===== src/rtl/rgb_pwm_out_if.sv =====
// Duty-update and LED-pin bundle between the fade logic and the RGB PWM output stage.
// The master drives the run enable and duty strobe; the slave returns the pins and period marker.
interface rgb_pwm_out_if #(
  parameter int DUTY_W = 11
);
  logic              en;
  logic              duty_valid;
  logic [DUTY_W-1:0] duty_r;
  logic [DUTY_W-1:0] duty_g;
  logic [DUTY_W-1:0] duty_b;
  logic              pwm_r;
  logic              pwm_g;
  logic              pwm_b;
  logic              period_start;

  modport master (
    output en, duty_valid, duty_r, duty_g, duty_b,
    input  pwm_r, pwm_g, pwm_b, period_start
  );

  modport slave (
    input  en, duty_valid, duty_r, duty_g, duty_b,
    output pwm_r, pwm_g, pwm_b, period_start
  );
endinterface


===== src/rtl/rgb_pwm_out.sv =====
// Three-channel PWM with double-buffered duty; the pins lag the counter by one cycle.
// A duty strobe is always accepted (there is no backpressure), and a new duty first takes effect at the next period boundary.
module rgb_pwm_out #(
  parameter int PWM_INTERVAL = 1200,
  parameter bit ACTIVE_LOW   = 1'b1,
  parameter int DUTY_W       = $clog2(PWM_INTERVAL)
) (
  input  logic         clk,
  input  logic         rst_n,
  rgb_pwm_out_if.slave bus
);

  localparam logic [DUTY_W-1:0] LAST    = DUTY_W'(PWM_INTERVAL - 1);
  localparam logic              OFF_LVL = ACTIVE_LOW;

  logic [DUTY_W-1:0] cnt;
  logic              cnt_last;
  logic [DUTY_W-1:0] duty_in    [3];
  logic [DUTY_W-1:0] shadow     [3];
  logic [DUTY_W-1:0] shadow_nxt [3];
  logic [DUTY_W-1:0] active     [3];
  logic [2:0]        on;
  logic [2:0]        pin;
  logic              period_start_q;

  assign cnt_last   = (cnt == LAST);
  assign duty_in[0] = bus.duty_r;
  assign duty_in[1] = bus.duty_g;
  assign duty_in[2] = bus.duty_b;

  // A strobe in the load cycle is forwarded straight into the active register.
  always_comb begin
    for (int i = 0; i < 3; i++) begin
      shadow_nxt[i] = bus.duty_valid ? duty_in[i] : shadow[i];
    end
  end

  // Any value at or above the last count means solid on, so there is no one-cycle gap.
  always_comb begin
    on = '0;
    for (int i = 0; i < 3; i++) begin
      on[i] = (active[i] >= LAST) ? 1'b1 : (cnt < active[i]);
    end
  end

  always_ff @(posedge clk or negedge rst_n) begin
    if (!rst_n) begin
      cnt <= '0;
    end else if (!bus.en || cnt_last) begin
      cnt <= '0;
    end else begin
      cnt <= cnt + 1'b1;
    end
  end

  // While the stage is disabled, active follows the shadow so that the first period after enable uses the current duty.
  always_ff @(posedge clk or negedge rst_n) begin
    if (!rst_n) begin
      for (int i = 0; i < 3; i++) begin
        shadow[i] <= '0;
        active[i] <= '0;
      end
    end else begin
      for (int i = 0; i < 3; i++) begin
        if (bus.duty_valid) begin
          shadow[i] <= duty_in[i];
        end
        if (!bus.en || cnt_last) begin
          active[i] <= shadow_nxt[i];
        end
      end
    end
  end

  always_ff @(posedge clk or negedge rst_n) begin
    if (!rst_n) begin
      pin            <= {3{OFF_LVL}};
      period_start_q <= 1'b0;
    end else begin
      for (int i = 0; i < 3; i++) begin
        pin[i] <= (bus.en & on[i]) ^ OFF_LVL;
      end
      period_start_q <= bus.en & (cnt == '0);
    end
  end

  assign bus.pwm_r        = pin[0];
  assign bus.pwm_g        = pin[1];
  assign bus.pwm_b        = pin[2];
  assign bus.period_start = period_start_q;

endmodule

===== src/flat_wrapper.sv =====
// flat-port wrapper written by rule: the top's interface ports become plain ports
module rgb_pwm_out_flat 
#(
  parameter int PWM_INTERVAL = 1200,
  parameter bit ACTIVE_LOW   = 1'b1,
  parameter int DUTY_W       = $clog2(PWM_INTERVAL)
)
  (clk, rst_n, bus_en, bus_duty_valid, bus_duty_r, bus_duty_g, bus_duty_b, bus_pwm_r, bus_pwm_g, bus_pwm_b, bus_period_start);
  rgb_pwm_out_if #(.DUTY_W(DUTY_W)) bus_i ();
  input  logic clk;
  input  logic rst_n;
  input wire logic [$bits(bus_i.en)-1:0] bus_en;
  input wire logic [$bits(bus_i.duty_valid)-1:0] bus_duty_valid;
  input wire logic [$bits(bus_i.duty_r)-1:0] bus_duty_r;
  input wire logic [$bits(bus_i.duty_g)-1:0] bus_duty_g;
  input wire logic [$bits(bus_i.duty_b)-1:0] bus_duty_b;
  output wire logic [$bits(bus_i.pwm_r)-1:0] bus_pwm_r;
  output wire logic [$bits(bus_i.pwm_g)-1:0] bus_pwm_g;
  output wire logic [$bits(bus_i.pwm_b)-1:0] bus_pwm_b;
  output wire logic [$bits(bus_i.period_start)-1:0] bus_period_start;
  assign bus_i.en = bus_en;
  assign bus_i.duty_valid = bus_duty_valid;
  assign bus_i.duty_r = bus_duty_r;
  assign bus_i.duty_g = bus_duty_g;
  assign bus_i.duty_b = bus_duty_b;
  assign bus_pwm_r = bus_i.pwm_r;
  assign bus_pwm_g = bus_i.pwm_g;
  assign bus_pwm_b = bus_i.pwm_b;
  assign bus_period_start = bus_i.period_start;
  rgb_pwm_out #(.PWM_INTERVAL(PWM_INTERVAL), .ACTIVE_LOW(ACTIVE_LOW), .DUTY_W(DUTY_W)) u_core (.clk(clk), .rst_n(rst_n), .bus(bus_i));
endmodule

===== config.mk =====
export PLATFORM = ihp-sg13g2
export DESIGN_NAME = rgb_pwm_out_flat
export DESIGN_NICKNAME = d
export VERILOG_FILES = /design/src/rtl/rgb_pwm_out_if.sv /design/src/rtl/rgb_pwm_out.sv /design/src/flat_wrapper.sv
export SDC_FILE = /design/constraint.sdc
export NUM_CORES = 1
export LEC_CHECK = 0
export BUFFER_PORTS_ARGS = -buffer_cell sg13g2_buf_2
export CORE_MARGIN = 24
export CORE_UTILIZATION = 55
export DETAILED_ROUTE_END_ITERATION = 12
export PLACE_DENSITY = 0.78
export SLEW_MARGIN = 20
export SYNTH_ARGS = -nofsm -noshare
export SYNTH_HDL_FRONTEND = slang
export SYNTH_SLANG_ARGS = --single-unit

===== constraint.sdc =====
create_clock -name clk -period 1.4 [get_ports clk]
set_input_delay 0.14 -clock clk [delete_from_list [all_inputs] [get_ports clk]]
set_output_delay 0.14 -clock clk [all_outputs]
set_load 0.005 [all_outputs]

-- Word level (Yosys, flattened, before mapping)
Cells that the tools add are included.
- bits in read-only memories: 0
- memories kept: 0
- RAM bits: 0
- logic and storage cells: 34
- register bits: 81
- latch bits: 0
- bitwise operators: 7
- multiplexer cells: 7
- $lt $le $gt $ge: 6
- multiply operators: 0
- add/sub/neg operators: 1
- reductions and logical operators: 3
- divide/modulo/power cells: 0
- equal/unequal tests: 1
- shifts and indexed selects: 0
- operators with widths (operator ; number):
    11-bit two-way mux ; 4
    11-bit >= comparator (second input constant) ; 3
    11-bit less-than comparator ; 3
    11-bit by 1-bit adder with 11-bit output (second input constant) ; 1
    11-bit equality test (second input constant) ; 1
    11-bit logical NOT ; 1
    1-bit AND ; 4
    1-bit two-way mux ; 3
    1-bit NOT ; 3
    1-bit logical NOT ; 1
    1-bit logical OR ; 1

-- Longest topological paths before layout
Gate-level depths: netlist (run 1).
- word-level depth: 4
- gate-level depth with buffers: 7
- mapped depth without buffers: 5

-- Worst setup path before layout (run 1)
Ideal clock, no wire load.
- path kind: flip-flop to flip-flop
- start point: register u_core.cnt[8]
- end point: register u_core.active[10] (netlist bit)
- arrival: 1.045 ns
- setup time: 0.122 ns
- setup slack: 0.233 ns
- stages on the path, launching flop included: 8
- path through: dfrbpq_1 > buf_16 > nor4_2 > nand4_1 > o21ai_1 > buf_8 > buf_16 > mux2_1
- longest elaborated chain between the ends: 2
- RTL lines (item ; line ; RTL):
    start: declaration ; rgb_pwm_out.sv:16 ; logic [DUTY_W-1:0] cnt;
    start signal: assignment ; rgb_pwm_out.sv:52 ; cnt <= cnt + 1'b1;
    11-bit equality test ; rgb_pwm_out.sv:26 ; assign cnt_last = (cnt == LAST);
    1-bit logical OR ; rgb_pwm_out.sv:68 ; if (!bus.en || cnt_last) begin
    end signal: indexed assignment ; rgb_pwm_out.sv:69 ; active[i] <= shadow_nxt[i];
    end: declaration ; rgb_pwm_out.sv:21 ; logic [DUTY_W-1:0] active [3];
No other way between the ends.
A chain may end at the register's enable or synchronous reset.

-- Final worst setup path (run 1)
- start point: register u_core.cnt[4]
- end point: register u_core.active[23] (netlist bit)
Same word-level chain as after synthesis.

==> impl_summary.md, run 1 <==
Worst hold path
The worst hold path belongs to the class input port to register.

Layout
The share of layout cells above drive strength 1 is 0.1537. Once layout is complete, the utilization of the core stands at 0.6565. After the last flow step, the layout net total stands at 460. The filler cell count is 566. The area growth from synthesis to layout is 15.21%. The number of antenna diodes in the final layout is 0.

STA
The worst hold slack after final layout is between 15 and 20 ps. The transition time at the pin with the least slew margin is 252.9 ps. The share of the clock period used by the worst path after layout is 0.9244. For this run, the top clock speed supported by timing is 0.7727 GHz. The final number of hold-violating endpoints is 0. Setup repair after global routing left no endpoint under its margin. The final-report setup violation count is 0. The final-report max-slew violation count was 0.

The number of max-fanout violations in the final report is 1. The aggregate negative setup slack is 0 ps. In this run the tightest slew margin relative to its limit is 0.8992. The final critical delay including setup and external delays is ~1300 ps. The clock arrives with 6.996 ps of skew.

GRT
The pin count of the biggest net entering global routing is 17. The global-route congestion overflow total is 0. The first global-routing pass estimated 18080 um of wire. The number of antenna violations at the first check in global routing came to 0. The number of global-route vias before repair is 2851. In the global route stage, overall resource usage came out at 0.06152.

Job
Across the run, the number of max-cap violations was 0.

Die
The die covers 26060 um2. The initial core utilization is 0.5698. The row count is 29. The core area is between 10000 and 15000 um2. The floorplan step set the die width to 161.4 um. Tap insertion was completed with 0 tapcells. The number of placed I/O pins is 41.

From bottom edge to top edge, the die measures 161.4 um.

Placement
The HPWL after detailed placement is roughly 8700 um. The number of I/O port buffers is 40. At the end of routability-driven placement, the weighted congestion stood at 0.4967.

Clocking
The CTS tree is built. The clock drives a little over 80 sinks. The number of H-tree levels is 4. The worst-skew pair later-pin latency is about 340 ps. The longest clock path from root to sink contains 2 buffers. After clock tree synthesis, the clock-pin slew on the worst setup and hold paths is 40 ps. The number of buffers created by CTS is 17.

The CTS root buffer is buf_4.

Critical path
The largest individual stage delay along the critical path comes from the cell dfrbpq_1. The number of buffers and inverters on the critical path is 2. The startpoint type of the worst setup path is a register. Along the worst path, the maximum fanout reaches 8.

The worst setup path is of the register to register kind. In this design, the largest share of critical-path delay is due to simple AND/OR/NAND/NOR gates. STA classifies the critical path endpoint as a register. The critical path goes through nor4_2 > nand4_1 > o21ai_1 > buf_8 > buf_2 > mux2_1. In this design, the stage delay of the slowest critical-path cell is roughly 230 ps. The endpoint arrival time on the critical path is roughly 1500 ps. The critical path data required time is 1620 ps.

Yosys
In the synthesized netlist the dominant register cell turns out to be dfrbpq_1. By area the synthesized netlist is led by dfrbpq_1 (56%), mux2_1 (17%), nand2b_1 (3.5%). The dominant cell by count in the synthesized netlist is dfrbpq_1.

The flip-flop and latch count after synthesis is slightly above 80. Of the post-synthesis cell area, the dominant cell type holds 0.5608. For this run, the number of Yosys warnings is 1. The area of the mapped netlist is 7076 um2.

Synthesis produced a netlist with a net count of ~360. Of all cell types, the one taking the most synthesized area is dfrbpq_1. The post-synthesis instance total is around 330.

The commonest cells after synthesis are dfrbpq_1 (81), mux2_1 (66), nand2b_1 (27). The proportion of synthesized chip area in sequential cells is 0.5608. The mean instance size in the synthesized netlist is between 20 and 25 um2. Counting distinct cell types in the post-synthesis netlist gives 28.

Route
For this run, the detailed router's first-pass iteration total came to 5. The via count of the routed design is 2699. For this run, design rule violations remaining after detail routing come to 0. The via density per instance is 6.190. After detailed routing, the average wire length per cell comes to 26.23 um. For this block, the initial DRC count from the detailed router was 154. Summed over all layers, the routed wires come to between 10000 and 15000 um.

Once detail routing completed, the nets flagged for antenna violations numbered 0.

Power
For this design the static power due to leakage is 0.3293 uW. The worst vdd rail ir drop is 6.365 mV. For this design the ratio of total power to cell area is 671.1 nW/um2.

Outcome
The checks that failed: fanout limit. The run finished, with violations left.
==> layer usage <==
metal   wire length [um]  GRT usage
Metal2              5820     0.1494
Metal3              5178     0.1013
Metal4               405  0.0006923
Metal5                32          0
==> state kept, by name, indices dropped and copies added (netlist names) <==
name and count:
u_core.cnt 11, u_core.bus.period_start 1, u_core.pin 3, u_core.active 33, u_core.shadow 33
==> where the power goes <==
part / internal (uW) / switching, uW
sequential: 3380 / 115
clock: 893 / 607
combinational: 283 / 196
total: 4550 / 918
==> placed cells by master, fill, tap and decap left out, drive strengths merged, types with 5 or more instances in the layout <==
| cell | count |
|---|---|
| nor2b | 8 |
| xor2 | 5 |
| nand2b | 27 |
| mux2 | 66 |
| a221oi | 5 |
| nand3 | 5 |
| nand2 | 10 |
| o21ai | 17 |
| dfrbpq | 81 |
| xnor2 | 8 |
| inv | 34 |
| nand4 | 13 |
| dlygate4sd3 | 19 |
| a21oi | 8 |
| buf | 92 |
| nor2 | 15 |
==> cells by family after synthesis <==
| logic type | count (synthesis) | share of synthesized area |
|---|---|---|
| and+or+nand+nor | 94 | 0.1244 |
| DFF | 81 | 0.5608 |
| muxes | 66 | 0.1692 |
| AOI/OAI and AO/OA | 37 | 0.05409 |
| buffers and inverters | 35 | 0.06487 |
| xor gates and xnor gates | 13 | 0.02667 |
==> worst reg2reg max path, stage delays in order (launching register included) <==
cell and delay (ps):
dfrbpq_1 230, nor4_2 160, nand4_1 140, o21ai_1 180
buf_8 130, buf_2 140, mux2_1 190
==> path summary, 6_finish.rpt <==
check | from | endpoint | slack (ps) | cells after the start
max in group asynchronous | rst_n | u_core.cnt[9]$_DFF_PN0_ | 860 | 3
min in group asynchronous | rst_n | u_core.cnt[1]$_DFF_PN0_ | 40 | 1
setup reg to reg | u_core.cnt[4]$_DFF_PN0_ | u_core.active[23]$_DFFE_PN0P_ | 110 | 6
hold reg to reg | u_core.shadow[28]$_DFF_PN0_ | u_core.shadow[28]$_DFF_PN0_ | 320 | 1
hold / removal | bus_duty_g[4] | u_core.shadow[15]$_DFF_PN0_ | 20 | 2
setup / recovery | u_core.cnt[4]$_DFF_PN0_ | u_core.active[23]$_DFFE_PN0P_ | 110 | 6
==> cell type report <==
type	count	area, um2	share of cell area
repair buffers	94	958.0	0.1175
inverters	19	103.4	0.01269
clock buffers	17	391.9	0.04807
multi-input cells	210	2649	0.3249
flip-flops and latches	81	3968	0.4868
clock inverters	15	81.65	0.01002
==> stage by stage <==
step	worst slack, ps	cells	power (uW)	instance area (um2)
detailed placement	142.9	385	3965	7368
CTS	113.6	420	5479	7891
global route	42.42	436	5682	8152
floorplan	232.6	326	3812	7076
global placement	174.5	385	3944	7368
finish	105.9	436	5471	8152
==> timing repair <==
item,CTS,global route
hold buffers,3,16
endpoints found under the setup margin,0,0
setup buffers,0,0
hold endpoints to repair,3,16
gates resized for setup,0,0
(Power assumes the default switching activity.)
==> inputs of run 2 (changes only) <==
RECOVER_POWER = 100   (was default)
==> run 2 against run 1 <==
Against the previous run:
- the flow still finishes with violations (fanout limit)
- setup slack about the same
- critical path type unchanged
- clock power about the same
- sequential share of layout area increased by 0.087 points
- critical endpoint unchanged
- largest power group unchanged
- critical path depth unchanged
- core utilization decreased by 0.12 points
- first-iteration DRC count increased by 1.3%
- die area unchanged
- clock skew about the same
- cell area decreased by 0.18%
- hold slack got worse by 0.72 ps
- register-to-register slack about the same
==> impl_summary.md, run 2 (synthesis gave the netlist of run 1 again) <==
STA
Setup slack closes at approximately 110 ps. The number of max-fanout violations in the final report is 1. The transition time at the pin with the least slew margin is 253.1 ps. The final critical delay including setup and external delays is 1294 ps. For the final routed database, the setup TNS stands at 0 ps. The final number of hold-violating endpoints came to 0. The final-report max-slew violation count is 0. Clock skew on the completed layout was measured at 7.150 ps. Setup violations remaining at the end of the flow were counted as 0.

Setup repair after global routing left no endpoint under its margin. For this run, the top clock speed supported by timing is just under 0.8 GHz. The relative max-transition margin is 0.8990.

In the finished design, the share of the clock period the worst path needs comes to 0.9243.

Placement
The HPWL after detailed placement is 8663 um. The number of I/O port buffers is 40. Prior to clock tree synthesis, the placed netlist has a worst setup slack of approximately 140 ps. Counting tap cells, the placed design contains a total of 385 instances.

Routability-driven placement finished with a final weighted congestion of just under 0.5.

Die
The row count is 29. The design received a total of 0 well taps at floorplan. The core region is 12420 um2. The vertical extent of the die is 161.4 um. The initial utilization of the core area, before any placement, comes to 0.5698.

The die boundary width is between 150 and 200 um. The die area is 26060 um2. The number of placed I/O pins is 41.

Clocking
The tree is rooted in a buf_4. The CTS tree is built. Clock-pin slew was measured on the worst setup and hold paths at about 40 ps. The number of clock buffers added by TritonCTS is 17. At the later pin of the worst-skew pair, clock insertion delay measures 340 ps. The number of H-tree levels is 4. The buffer depth of the longest clock path is 2. Post-CTS repair changed the size of 0 cells. The clock sink count is 81.

Layout
The area growth from synthesis to layout is 15.00%. The number of diodes added for antenna fixing is 0. The filler cell count is 568. In the layout the commonest cells are dfrbpq_1 (81), mux2_1 (66), buf_2 (40). The share of layout cells above drive strength 1 is 0.1353.

In the final layout, the registers with the most flip-flops are u_core.active x33, u_core.shadow x33, u_core.cnt x11. The final standard cell count with taps included and fillers excluded is 436. The total number of nets in the final design is 460.

The leading cell type in the layout, fill and taps excluded is dfrbpq_1.

Critical path
Data on the critical path arrives at its endpoint at roughly 1500 ps. The endpoint class of the critical path is a register. The critical path starts at u_core.cnt[4]$_DFF_PN0_. The critical path data required time is 1620 ps. The startpoint identified for the worst register-to-register timing path is u_core.cnt[4]$_DFF_PN0_. The startpoint type of the worst setup path is a register. The maximum fanout encountered on the critical timing path is 8. The critical setup path kind is register to register.

Route
The routed layout has 2705 vias. The first-pass detailed-route iteration total is 5. The routed length on Metal3 is 5179 um. The post-detailed-route wirelength per cell is 26.18 um. The highest layer touched by signal routing is Metal5. For this block, the routed nets add up to 11420 um of wire. The DRC violation count after routing is 0. In the routed layout, each cell is associated on average with a via count of 6.204. Once detail routing completed, the nets flagged for antenna violations numbered 0. The detailed router finished its first iteration with approximately 160 violations.

For this block, wires on Metal2 add up to 5790 um. In the detailed route, the total length drawn on Metal4 is 424 um.

Outcome
The final reports fail on fanout limit. The flow ran to the end, but the final reports show violations.

Power
Of the total power, the clock network draws 0.274. The power density of the placed cells is 671.9 nW/um2. The post-layout total power is 5467 uW. The cell-internal power is 4550 uW.

The switching portion of total power is 0.1678. The analysis attributes to cell leakage a power of 0.3295 uW. The share of total power dissipated in combinational logic is 0.087. The worst vdd rail ir drop is between 6 and 7 mV. In this run the power spent charging and discharging nets is 917.3 uW. The share of total power dissipated in sequential elements is 0.639.

GRT
The first global-routing pass estimated around 18000 um of wire. The total overflow left after global routing is 0. The number of antenna violations at the first check in global routing is 0. The number of global-route vias before repair is 2851. The pin count of the biggest net entering global routing is 17. Across every metal layer, demand over resource in global routing totals 0.06152.

Job
The number of maximum-capacitance violations is 0.

Worst hold path
The worst hold path begins at bus_duty_g[4]. The min-delay analysis places its worst path in the category input port to register.
-- run 2: path summary, 6_finish.rpt --
kind | to | slack (ps) | depth (start not counted)
worst min-delay path | u_core.shadow[15]$_DFF_PN0_ | 20 | 2
worst min register to register | u_core.shadow[28]$_DFF_PN0_ | 320 | 1
min in group asynchronous | u_core.cnt[1]$_DFF_PN0_ | 100 | 1
max in group asynchronous | u_core.cnt[9]$_DFF_PN0_ | 710 | 3
worst max register to register | u_core.active[23]$_DFFE_PN0P_ | 110 | 6
worst max-delay path | u_core.active[23]$_DFFE_PN0P_ | 110 | 6
-- run 2: area by class of cell --
type | instances | area, um2 | share of cell area
repair buffers | 94 | 943.5 | 0.1159
clock buffers | 17 | 391.9 | 0.04816
flip-flops and latches | 81 | 3968 | 0.4876
inverters | 19 | 103.4 | 0.01271
clock inverters | 15 | 81.65 | 0.01003
multi-input cells | 210 | 2649 | 0.3255
-- run 2: power groups by stage --
stage	Sequential (uW)	Clock [uW]	Combinational (uW)
detailed placement	3520	0	445
global route	3510	1640	526
floorplan	3480	0	332
CTS	3490	1530	456
finish	3490	1500	475
global placement	3510	0	431
-- run 2: per-layer routing --
metal | vias to the layer above | global-route usage
Metal5 | - | 0
Metal4 | 2 | 0.0006923
Metal3 | 81 | 0.1013
Metal2 | 1213 | 0.1494
Metal1 | 1409 | -
-- run 2: what timing repair did --
action | CTS | global route
hold endpoints to repair | 3 | 16
setup buffers | 0 | 0
hold buffers | 3 | 16
-- run 2: metrics by stage --
stage | cell area, um2 | hold slack, ps | utilization
final | 8138 | 16.48 | 0.6553
after global routing | 8138 | 0.6197 | 0.6553
after CTS | 7891 | 1.551 | 0.6354
after detailed placement | 7368 | 313.0 | 0.5934
after global placement | 7368 | 314.9 | 0.5934
after floorplan | 7076 | 237.0 | -
-- run 2: critical path, cell delays in order (launching register included) --
cell and delay (ps):
dfrbpq_1 230, nor4_2 160, nand4_1 140, o21ai_1 180
buf_8 130, buf_2 140, mux2_1 190
==> inputs of run 3 (changes only) <==
CORE_UTILIZATION = 58   (was 55)
PLACE_DENSITY = 0.81   (was 0.78)
==> run 3 against run 2 <==
Against the previous run:
- the run still ends with fanout limit unresolved
- via count shrank 0.67%
- combinational power barely moved
- sequential cell count stayed put
- setup slack better by 12 ps
- clock-buffer cell count did not move
- clock skew decreased by 3.2 ps
- cell area decreased by 0.47%
- clock power barely moved
- core utilization up 3.8 points
- non-clock buffer count down 1
- highest routed layer is now Metal4
- sequential power barely moved
- largest power group unchanged
==> impl_summary.md, run 3 (synthesis gave the netlist of run 1 again) <==
Outcome
The run finished, with violations left. The checks that failed: fanout limit.

Clocking
The number of H-tree levels is 4. The clock slew at the register clock pins of the worst setup and hold paths is about 40 ps. Post-CTS timing repair inserted 0 buffers for setup. The number of clock buffers added by TritonCTS is 17. Clock latency on the worst-skew pair, taken at its later pin, is ~340 ps.

The clock sink count is 81. Counting along the longest clock path gives a buffer depth of 2. The CTS tree is built. The CTS root buffer is buf_4.

Route
The via count of the routed design is ~2700. The post-detailed-route wirelength per cell is 26.10 um. The first-pass detailed-route iteration total is 4. The number of design-rule violations left by the first detailed-router iteration is 168. The routed design has 11360 um of wire. For this run, design rule violations remaining after detail routing come to 0. Dividing the detail-routed via count by the number of cells gives 6.177. In this run the remaining antenna-violating nets after routing total 0.

STA
Across the routed clock network, the largest skew measured is 3.919 ps. The final critical delay including setup and external delays is 1282 ps. The number of max-fanout violations in the final report was 1. Setup repair after global routing left no endpoint under its margin. In the post-route analysis, the smallest setup slack over all paths is 118.3 ps. Of the available clock period, the critical path in the final layout requires 0.9155.

Setup total negative slack on the finished layout was measured at 0 ps. The transition time at the pin with the least slew margin is 260.7 ps. The final-report setup violation count is 0. The final-report max-slew violation count is 0. The relative max-transition margin is 0.8960. For this run, the top clock speed supported by timing is between 0.7 and 0.8 GHz. The final number of hold-violating endpoints is 0. The tightest hold path in the finished design has a slack of 16.29 ps.

Layout
The share of layout cells above drive strength 1 is 0.1310. For this run, the post-layout net count is 459. The repair_antennas step left the layout with diodes totalling 0. The area taken by multi-input logic gates is ~2600 um2. The library cells used most frequently in the layout, excluding fill and tap cells, are dfrbpq_1 (81), mux2_1 (66), buf_2 (38).

The leading cell type in the layout, fill and taps excluded is dfrbpq_1. The filler cells instantiated in the layout total 522. Compared with the post-synthesis result, the final layout area differs by 14.46%. The sequential cells in the finished layout cover a total of between 3000 and 4000 um2. In the final layout, the registers with the most flip-flops are u_core.active x33, u_core.shadow x33, u_core.cnt x11.

Power
The post-layout total power is 5464 uW. Of the total power, registers draw 0.639. The fraction of power consumed by the clock network is 0.274. Dividing total power by cell area gives a power density of approximately 670 nW/um2. The net load switching power is just over 900 uW. The worst vdd rail ir drop is 6.752 mV. The combinational fraction of design power is 0.087. The cell leakage power is 0.2832 uW. The cell-internal power is 4547 uW. The switching portion of total power is 0.1678.

Die
The floorplan has 28 rows. The floorplan step set the die width to 158.5 um. The vertical extent of the die is 158.5 um. The die covers 25110 um2. The number of placed I/O pins is 41. The count of inserted tapcells is 0. After floorplanning, the core was sized to cover 11680 um2. The initial core utilization is 0.6056.

Placement
The weighted congestion at the end of routability-driven global placement is about 0.49. During placement, the flow inserted port buffers numbering 40. The HPWL after detailed placement is around 8500 um. At the placement stage, the worst setup path has a slack of 73.73 ps.

GRT
The pin count of the biggest net entering global routing is 17. In the global route stage, overall resource usage came out at 0.06316. The number of global-route vias before repair is a little under 3000. The number of antenna violations at the first check in global routing is 0. After global routing the overflow that remains totals 0.

The first-pass GRT wire length is about 18000 um.

Worst hold path
The classification of the worst-slack hold path is input port to register.

Critical path
STA classifies the critical path startpoint as a register. For the worst setup path, the data arrival time is 1500 ps. The setup path with the least slack is of type register to register.

The maximum fanout encountered on the critical timing path is 7. The endpoint class of the critical path is a register. For the worst setup path, the data required time is 1620 ps.

Job
The number of maximum-capacitance violations is 0.
==> run 3: cell types whose count changed in the layout (fill, tap and decap cells not counted) <==
cell and change:
buf_1 +3, buf_2 -2, buf_4 +1, buf_8 -1
dlygate4sd3_1 -2
==> run 3: timing repair <==
item	4_1_cts	5_1_grt
endpoints found under the hold margin	6	11
hold buffers	6	11
resized for setup	0	3
endpoints found under the setup margin	0	11
==> run 3: path summary, 6_finish.rpt <==
path,to,from,slack (ps),cells past startpoint
worst max-delay path,u_core.active[4]$_DFFE_PN0P_,u_core.cnt[8]$_DFF_PN0_,120,6
worst min-delay path,u_core.shadow[32]$_DFF_PN0_,bus_duty_r[10],20,2
worst max register to register,u_core.active[4]$_DFFE_PN0P_,u_core.cnt[8]$_DFF_PN0_,120,6
worst min register to register,u_core.shadow[18]$_DFF_PN0_,u_core.shadow[18]$_DFF_PN0_,320,1
max in group asynchronous,u_core.shadow[11]$_DFF_PN0_,rst_n,760,3
min in group asynchronous,u_core.active[1]$_DFFE_PN0P_,rst_n,120,1
==> run 3: layer usage <==
| layer | up-vias | track usage | wire (um) |
|---|---|---|---|
| Metal1 | 1418 | - | - |
| Metal2 | 1217 | 0.1467 | 5862 |
| Metal3 | 52 | 0.1088 | 5268 |
| Metal4 | 0 | 0.001054 | 224 |
| Metal5 | - | 0 | 0 |
==> run 3: layout make-up <==
| cell class | count | share of cell area |
|---|---|---|
| Clock buffer | 17 | 0.04839 |
| Timing Repair Buffer | 93 | 0.1118 |
| Sequential cell | 81 | 0.4899 |
| Clock inverter | 15 | 0.01008 |
| Inverter | 19 | 0.01277 |
| Multi-Input combinational cell | 210 | 0.3271 |
==> run 3: critical path, cell delays in order (launching register included) <==
cell and delay (ps):
dfrbpq_1 210, nor4_2 180, nand4_1 140, o21ai_1 160
buf_1 140, buf_2 150, mux2_1 180
==> run 3: metrics by stage <==
stage	cells	instance area [um2]	util
after floorplan	326	7076	-
after detailed placement	386	7374	0.6311
after global placement	386	7374	0.6311
after CTS	424	7945	0.6800
after global routing	435	8099	0.6932
final	435	8099	0.6932
==> run 3: power groups by stage <==
stage                     logic (uW)  clock network (uW)  registers [uW]
after floorplan                  332                   0            3480
after global placement           432                   0            3510
after detailed placement         448                   0            3520
after CTS                        462                1530            3490
after global routing             525                1630            3510
final                            474                1500            3490
